--- src/rtl/imem_wb_loader.sv ---
// Wishbone slave that loads (and, with IMEM_READBACK_EN defined, reads back) the
// SLRV instruction SRAM through port 0 and owns the core reset/fetch-enable controls.
module imem_wb_loader #(
    parameter logic [31:0] BASE_ADDR = 32'h3000_0000,
    parameter int          ADDR_W    = 9,
    parameter int          READ_WAIT = 1
) (
    input  logic              wb_clk_i,
    input  logic              wb_rst_i,
    input  logic              wbs_cyc_i,
    input  logic              wbs_stb_i,
    input  logic              wbs_we_i,
    input  logic [3:0]        wbs_sel_i,
    input  logic [31:0]       wbs_adr_i,
    input  logic [31:0]       wbs_dat_i,
    output logic              wbs_ack_o,
    output logic [31:0]       wbs_dat_o,
    output logic              sram_csb0,
    output logic              sram_web0,
    output logic [3:0]        sram_wmask0,
    output logic [ADDR_W-1:0] sram_addr0,
    output logic [31:0]       sram_din0,
    input  logic [31:0]       sram_dout0,
    output logic              core_reset,
    output logic              core_imem_en
);

    // Handshake: a request is cyc&stb seen in IDLE; ack is a one-cycle pulse with
    // dat_o valid only while ack is high; the master holds the request until ack.
    if (READ_WAIT < 1 || READ_WAIT > 3) begin : gReadWaitRange
        $error("READ_WAIT must be in 1..3");
    end

`ifdef IMEM_READBACK_EN
    typedef enum logic [2:0] {IDLE, WR, RD, RWAIT, ACK} stateT;
    logic [1:0] waitCnt;
`else
    typedef enum logic [2:0] {IDLE, WR, ACK} stateT;
    logic [31:0] unusedDout;
    assign unusedDout = sram_dout0;
`endif

    stateT       state;
    logic [2:0]  ctrl;
    logic [15:0] wordCount;
    logic        dropFlag;
    logic [31:0] offset;
    logic        request;
    logic        inWindow;
    logic        isCtrl;
    logic        isStatus;
    logic [31:0] statusVal;

    assign offset    = wbs_adr_i - BASE_ADDR;
    assign request   = wbs_cyc_i & wbs_stb_i;
    assign inWindow  = (offset >> (ADDR_W + 2)) == 32'd0;
    assign isCtrl    = offset == 32'h0000_1000;
    assign isStatus  = offset == 32'h0000_1004;
    assign statusVal = {15'd0, dropFlag, wordCount};

    assign core_reset   = ctrl[0];
    assign core_imem_en = ctrl[1];

    always_ff @(posedge wb_clk_i) begin
        if (wb_rst_i) begin
            state       <= IDLE;
            ctrl        <= 3'b101;
            wordCount   <= 16'd0;
            dropFlag    <= 1'b0;
            wbs_ack_o   <= 1'b0;
            wbs_dat_o   <= 32'd0;
            sram_csb0   <= 1'b1;
            sram_web0   <= 1'b1;
            sram_wmask0 <= 4'd0;
            sram_addr0  <= '0;
            sram_din0   <= 32'd0;
`ifdef IMEM_READBACK_EN
            waitCnt     <= 2'd0;
`endif
        end else begin
            case (state)
                IDLE: begin
                    if (request) begin
                        if (inWindow) begin
                            if (wbs_we_i) begin
                                if (ctrl[2]) begin
                                    state       <= WR;
                                    sram_csb0   <= 1'b0;
                                    sram_web0   <= 1'b0;
                                    sram_wmask0 <= wbs_sel_i;
                                    sram_addr0  <= offset[ADDR_W+1:2];
                                    sram_din0   <= wbs_dat_i;
                                end else begin
                                    // Loading is locked out: acknowledge but remember the loss.
                                    dropFlag  <= 1'b1;
                                    state     <= ACK;
                                    wbs_ack_o <= 1'b1;
                                    wbs_dat_o <= 32'd0;
                                end
                            end else begin
`ifdef IMEM_READBACK_EN
                                state      <= RD;
                                sram_csb0  <= 1'b0;
                                sram_web0  <= 1'b1;
                                sram_addr0 <= offset[ADDR_W+1:2];
`else
                                state     <= ACK;
                                wbs_ack_o <= 1'b1;
                                wbs_dat_o <= 32'd0;
`endif
                            end
                        end else if (isCtrl) begin
                            if (wbs_we_i) begin
                                ctrl <= wbs_dat_i[2:0];
                            end
                            wbs_dat_o <= wbs_we_i ? 32'd0 : {29'd0, ctrl};
                            wbs_ack_o <= 1'b1;
                            state     <= ACK;
                        end else if (isStatus) begin
                            if (wbs_we_i) begin
                                wordCount <= 16'd0;
                                dropFlag  <= 1'b0;
                            end
                            wbs_dat_o <= wbs_we_i ? 32'd0 : statusVal;
                            wbs_ack_o <= 1'b1;
                            state     <= ACK;
                        end
                    end
                end
                WR: begin
                    sram_csb0   <= 1'b1;
                    sram_web0   <= 1'b1;
                    sram_wmask0 <= 4'd0;
                    wordCount   <= wordCount + 16'd1;
                    if (wbs_cyc_i) begin
                        state     <= ACK;
                        wbs_ack_o <= 1'b1;
                        wbs_dat_o <= 32'd0;
                    end else begin
                        state <= IDLE;
                    end
                end
`ifdef IMEM_READBACK_EN
                RD: begin
                    sram_csb0 <= 1'b1;
                    sram_web0 <= 1'b1;
                    waitCnt   <= 2'(READ_WAIT - 1);
                    state     <= wbs_cyc_i ? RWAIT : IDLE;
                end
                RWAIT: begin
                    if (!wbs_cyc_i) begin
                        state <= IDLE;
                    end else if (waitCnt == 2'd0) begin
                        wbs_dat_o <= sram_dout0;
                        wbs_ack_o <= 1'b1;
                        state     <= ACK;
                    end else begin
                        waitCnt <= waitCnt - 2'd1;
                    end
                end
`endif
                ACK: begin
                    wbs_ack_o <= 1'b0;
                    wbs_dat_o <= 32'd0;
                    state     <= IDLE;
                end
                default: state <= IDLE;
            endcase
        end
    end

endmodule
--- config.mk ---
export PLATFORM = ihp-sg13g2
export DESIGN_NAME = imem_wb_loader
export DESIGN_NICKNAME = d
export VERILOG_FILES = /design/src/rtl/imem_wb_loader.sv
export SDC_FILE = /design/constraint.sdc
export NUM_CORES = 1
export LEC_CHECK = 0
export ABC_AREA = 1
export BUFFER_PORTS_ARGS = -buffer_cell sg13g2_buf_2
export CAP_MARGIN = 15
export CORE_MARGIN = 25
export CORE_UTILIZATION = 49
export CTS_CLUSTER_SIZE = 6
export DETAILED_ROUTE_END_ITERATION = 10
export PLACE_DENSITY_LB_ADDON = 0.1
export SETUP_SLACK_MARGIN = 0.5
export SYNTH_ARGS = -nofsm -noshare
export SYNTH_HDL_FRONTEND = slang
export SYNTH_SLANG_ARGS = --single-unit
--- constraint.sdc ---
create_clock -name wb_clk_i -period 1.74 [get_ports wb_clk_i]
set_input_delay 0.087 -clock wb_clk_i [delete_from_list [all_inputs] [get_ports wb_clk_i]]
set_output_delay 0.087 -clock wb_clk_i [all_outputs]
set_load 0.01 [all_outputs]
==> flow_metrics.tcl <==
set metrics [dict create \
    fp.dieW_um 173 \
    fin_crit_sh_pct 80.1 \
    synth.avg_cell_area_um2 15.4 \
    drtPass1Iterations 4 \
    crit_type "reg2reg" \
    final_area_um2 10900 \
    hpwl_mm 14.1 \
    post-place-ws_ns 0.0618 \
    htreeDepth 4 \
    fin_skew_ns 0.00368 \
    hold_viol_final 0 \
    end_kind "flop" \
    cts_tree "built" \
    die_y_um 173 \
    dpl.cell_count 724 \
    tightest_slew_ns 0.257 \
    first_iter_violations 259 \
    wl_mm 19.1 \
    wl_per_cell_um 23.3 \
    drc 0 \
    status "finished, violations left" \
    insertion_delay_ns 0.33 \
    cts_max_path_buffers 2 \
    fmax_ghz 0.718 \
    grt_pass1_wl_mm 29.1 \
    finalSetupTns_ns 0 \
    violations "fanout limit" \
    grt_overflow_total 0 \
    via_per_inst 5.00 \
    clock-sinks 86 \
    cts_root_buf "buf_4" \
    antenna_found_initial 0 \
    io_buffer_count 139 \
    holdCritPathClass "in2reg" \
    ir_drop_v 0.00718 \
    clk_pin_slew_ns 0.03 \
    wl_metal4_um 630 \
    rsz0062_at_grt "yes" \
    die-area_um2 30000 \
    crit_fanout 3 \
    place_congestion 0.537 \
    grt_max_degree 17 \
    synth_cells 483 \
    ios 187 \
    setup_slack_ns 0.347 \
    cts-buffers-inserted 17 \
    max_cap_violations 0 \
    drive_above_1_share_pct 25.8 \
    core_um2 14800 \
    yosys.cell_types.count 25 \
    power_mw 4.11 \
    metal3_length_mm 7.08 \
    powerDensity_nw_per_um2 376 \
    ys_seq_area_share_pct 56.7 \
    drv_fanout 1 \
    post-route-min-period_ns 1.39 \
    grt_pass1_vias 4180 \
    n_antenna_cell 0 \
    syn_to_final_growth_pct 47.3 \
    synth_seq_cells 86 \
    ys.warnings.count 1 \
    antenna_left 0 \
    relSlewSlack_pct 89.8 \
    slew_viol_final 0 \
    power_leakage_nw 311 \
    rows 32 \
    start_kind "flop" \
    placed_area_um2 9430 \
    arrival_ns 1.61 \
    taps 0 \
    grt_use_total_pct 8.50 \
    fin_cells 819 \
    nets 916 \
    worstPathRequired_ns 1.96 \
    setup_violations 0 \
    metal2_length_mm 11.4 \
    detailroute.via_count 4098 \
    start_util_pct 50.2 \
    syn_area_um2 7430 \
]
[final timing paths]
check | from | end | slack (ns) | cells after the start
max | wordCount[0] | wordCount[15] | 0.35 | 11
min | wb_rst_i | wordCount[14] | 0.07 | 4
min reg2reg | sram_web0 | sram_web0 | 0.30 | 2
max reg2reg | wordCount[0] | wordCount[15] | 0.35 | 11
[cells in the mapped netlist]
master    count  area share, %
a21oi_2       1           0.20
a21oi_1      83             10
tielo         1          0.098
buf_2         1           0.12
nand2_2       3           0.44
buf_1        35            3.4
inv_1        80            5.9
nor2_1       45            4.4
a22oi_1      12            1.8
nand3_1       8           0.98
nand2b_1      4           0.49
tiehi         1          0.098
nor4_1        3           0.44
dfrbpq_1     86             57
nand2_1      28            2.7
nand3b_1      1           0.17
nor3_1       26            3.2
and2_1        1           0.12
o21ai_1      51            6.2
buf_8         2           0.63
nand4_1       5           0.73
nor2b_1       1           0.12
buf_4         1           0.20
nor3_2        3           0.66
inv_2         1          0.098
[stage by stage]
| step | util, % | hold slack (ns) |
|---|---|---|
| 2_1_floorplan | - | 0.186 |
| 3_3_place_gp | 63.7 | 0.251 |
| 3_5_place_dp | 63.7 | 0.254 |
| 4_1_cts | 72.5 | 0.0173 |
| 5_1_grt | 73.9 | 0.0891 |
| 6_report | 73.9 | 0.0741 |
[sequential cells by signal (all words and copies together), names as in the netlist]
signal,flops
sram_web0,1
sram_din0,32
state,2
sram_addr0,9
wbs_dat_o,17
ctrl,3
sram_wmask0,4
wbs_ack_o,1
dropFlag,1
wordCount,16
[cells in the final DEF (no fill, tap or decap)]
| cell type | count |
|---|---|
| nor3_1 | 22 |
| inv_2 | 6 |
| nand2_2 | 5 |
| tielo | 15 |
| buf_1 | 46 |
| buf_8 | 16 |
| a21oi_1 | 80 |
| a21oi_2 | 4 |
| dfrbpq_2 | 5 |
| nor2_2 | 4 |
| buf_2 | 152 |
| nand4_1 | 5 |
| nor2b_1 | 1 |
| inv_4 | 2 |
| buf_4 | 5 |
| a22oi_1 | 12 |
| nand2b_2 | 1 |
| nand2_1 | 26 |
| dlygate4sd3_1 | 47 |
| dfrbpq_1 | 81 |
| nor4_2 | 3 |
| nand3b_1 | 1 |
| nand3_1 | 8 |
| inv_1 | 83 |
| o21ai_1 | 51 |
| nand2b_1 | 3 |
| nor3_2 | 7 |
| nor2_1 | 41 |
| and2_2 | 1 |
| tiehi | 86 |
[routing by layer]
layer / up-vias / share of wire [%] / global-route usage (%)
Metal4: 0 / 3.3 / 0.204
Metal3: 88 / 37 / 11.1
Metal5: - / 0 / 0
Metal2: 1810 / 60 / 24.2
Metal1: 2200 / - / -
[what timing repair did]
action,CTS,global route
gates resized for setup,11,27
setup buffers,7,14
endpoints found under the hold margin,51,0
pin swaps,7,16
hold buffers,47,0
endpoints found under the setup margin,58,54
[cells by family after synthesis]
kind of cell | share of synthesized area, %
other | 0.195
DFF | 56.7
buffers and inverters | 10.3
AOI/OAI and AO/OA | 18.3
and+or+nand+nor | 14.5
[final cells by class]
cell class	count	area, um^2
clock buffer	17	392
timing repair buffer	249	2540
inverter	81	463
tie	101	733
multi-input combinational	275	2540
clock inverter	10	54.4
sequential	86	4220
fill	702	3860
[report_power, final]
group | switching (mW) | internal (mW)
clock network | 0.523 | 0.710
registers | 0.000000102 | 2.66
logic | 0.102 | 0.115
total | 0.625 | 3.49
[critical path, stage by stage (launching register included)]
cell,delay (ns)
dfrbpq_2,0.19
nand2_2,0.07
nor3_2,0.11
nand4_1,0.18
nor3_2,0.12
nand3_1,0.15
nor3_2,0.13
nand3_1,0.12
nand2_1,0.06
nand2_2,0.05
nand3_1,0.04
nand2_1,0.05
No activity file was read; power rests on OpenSTA's default activity.
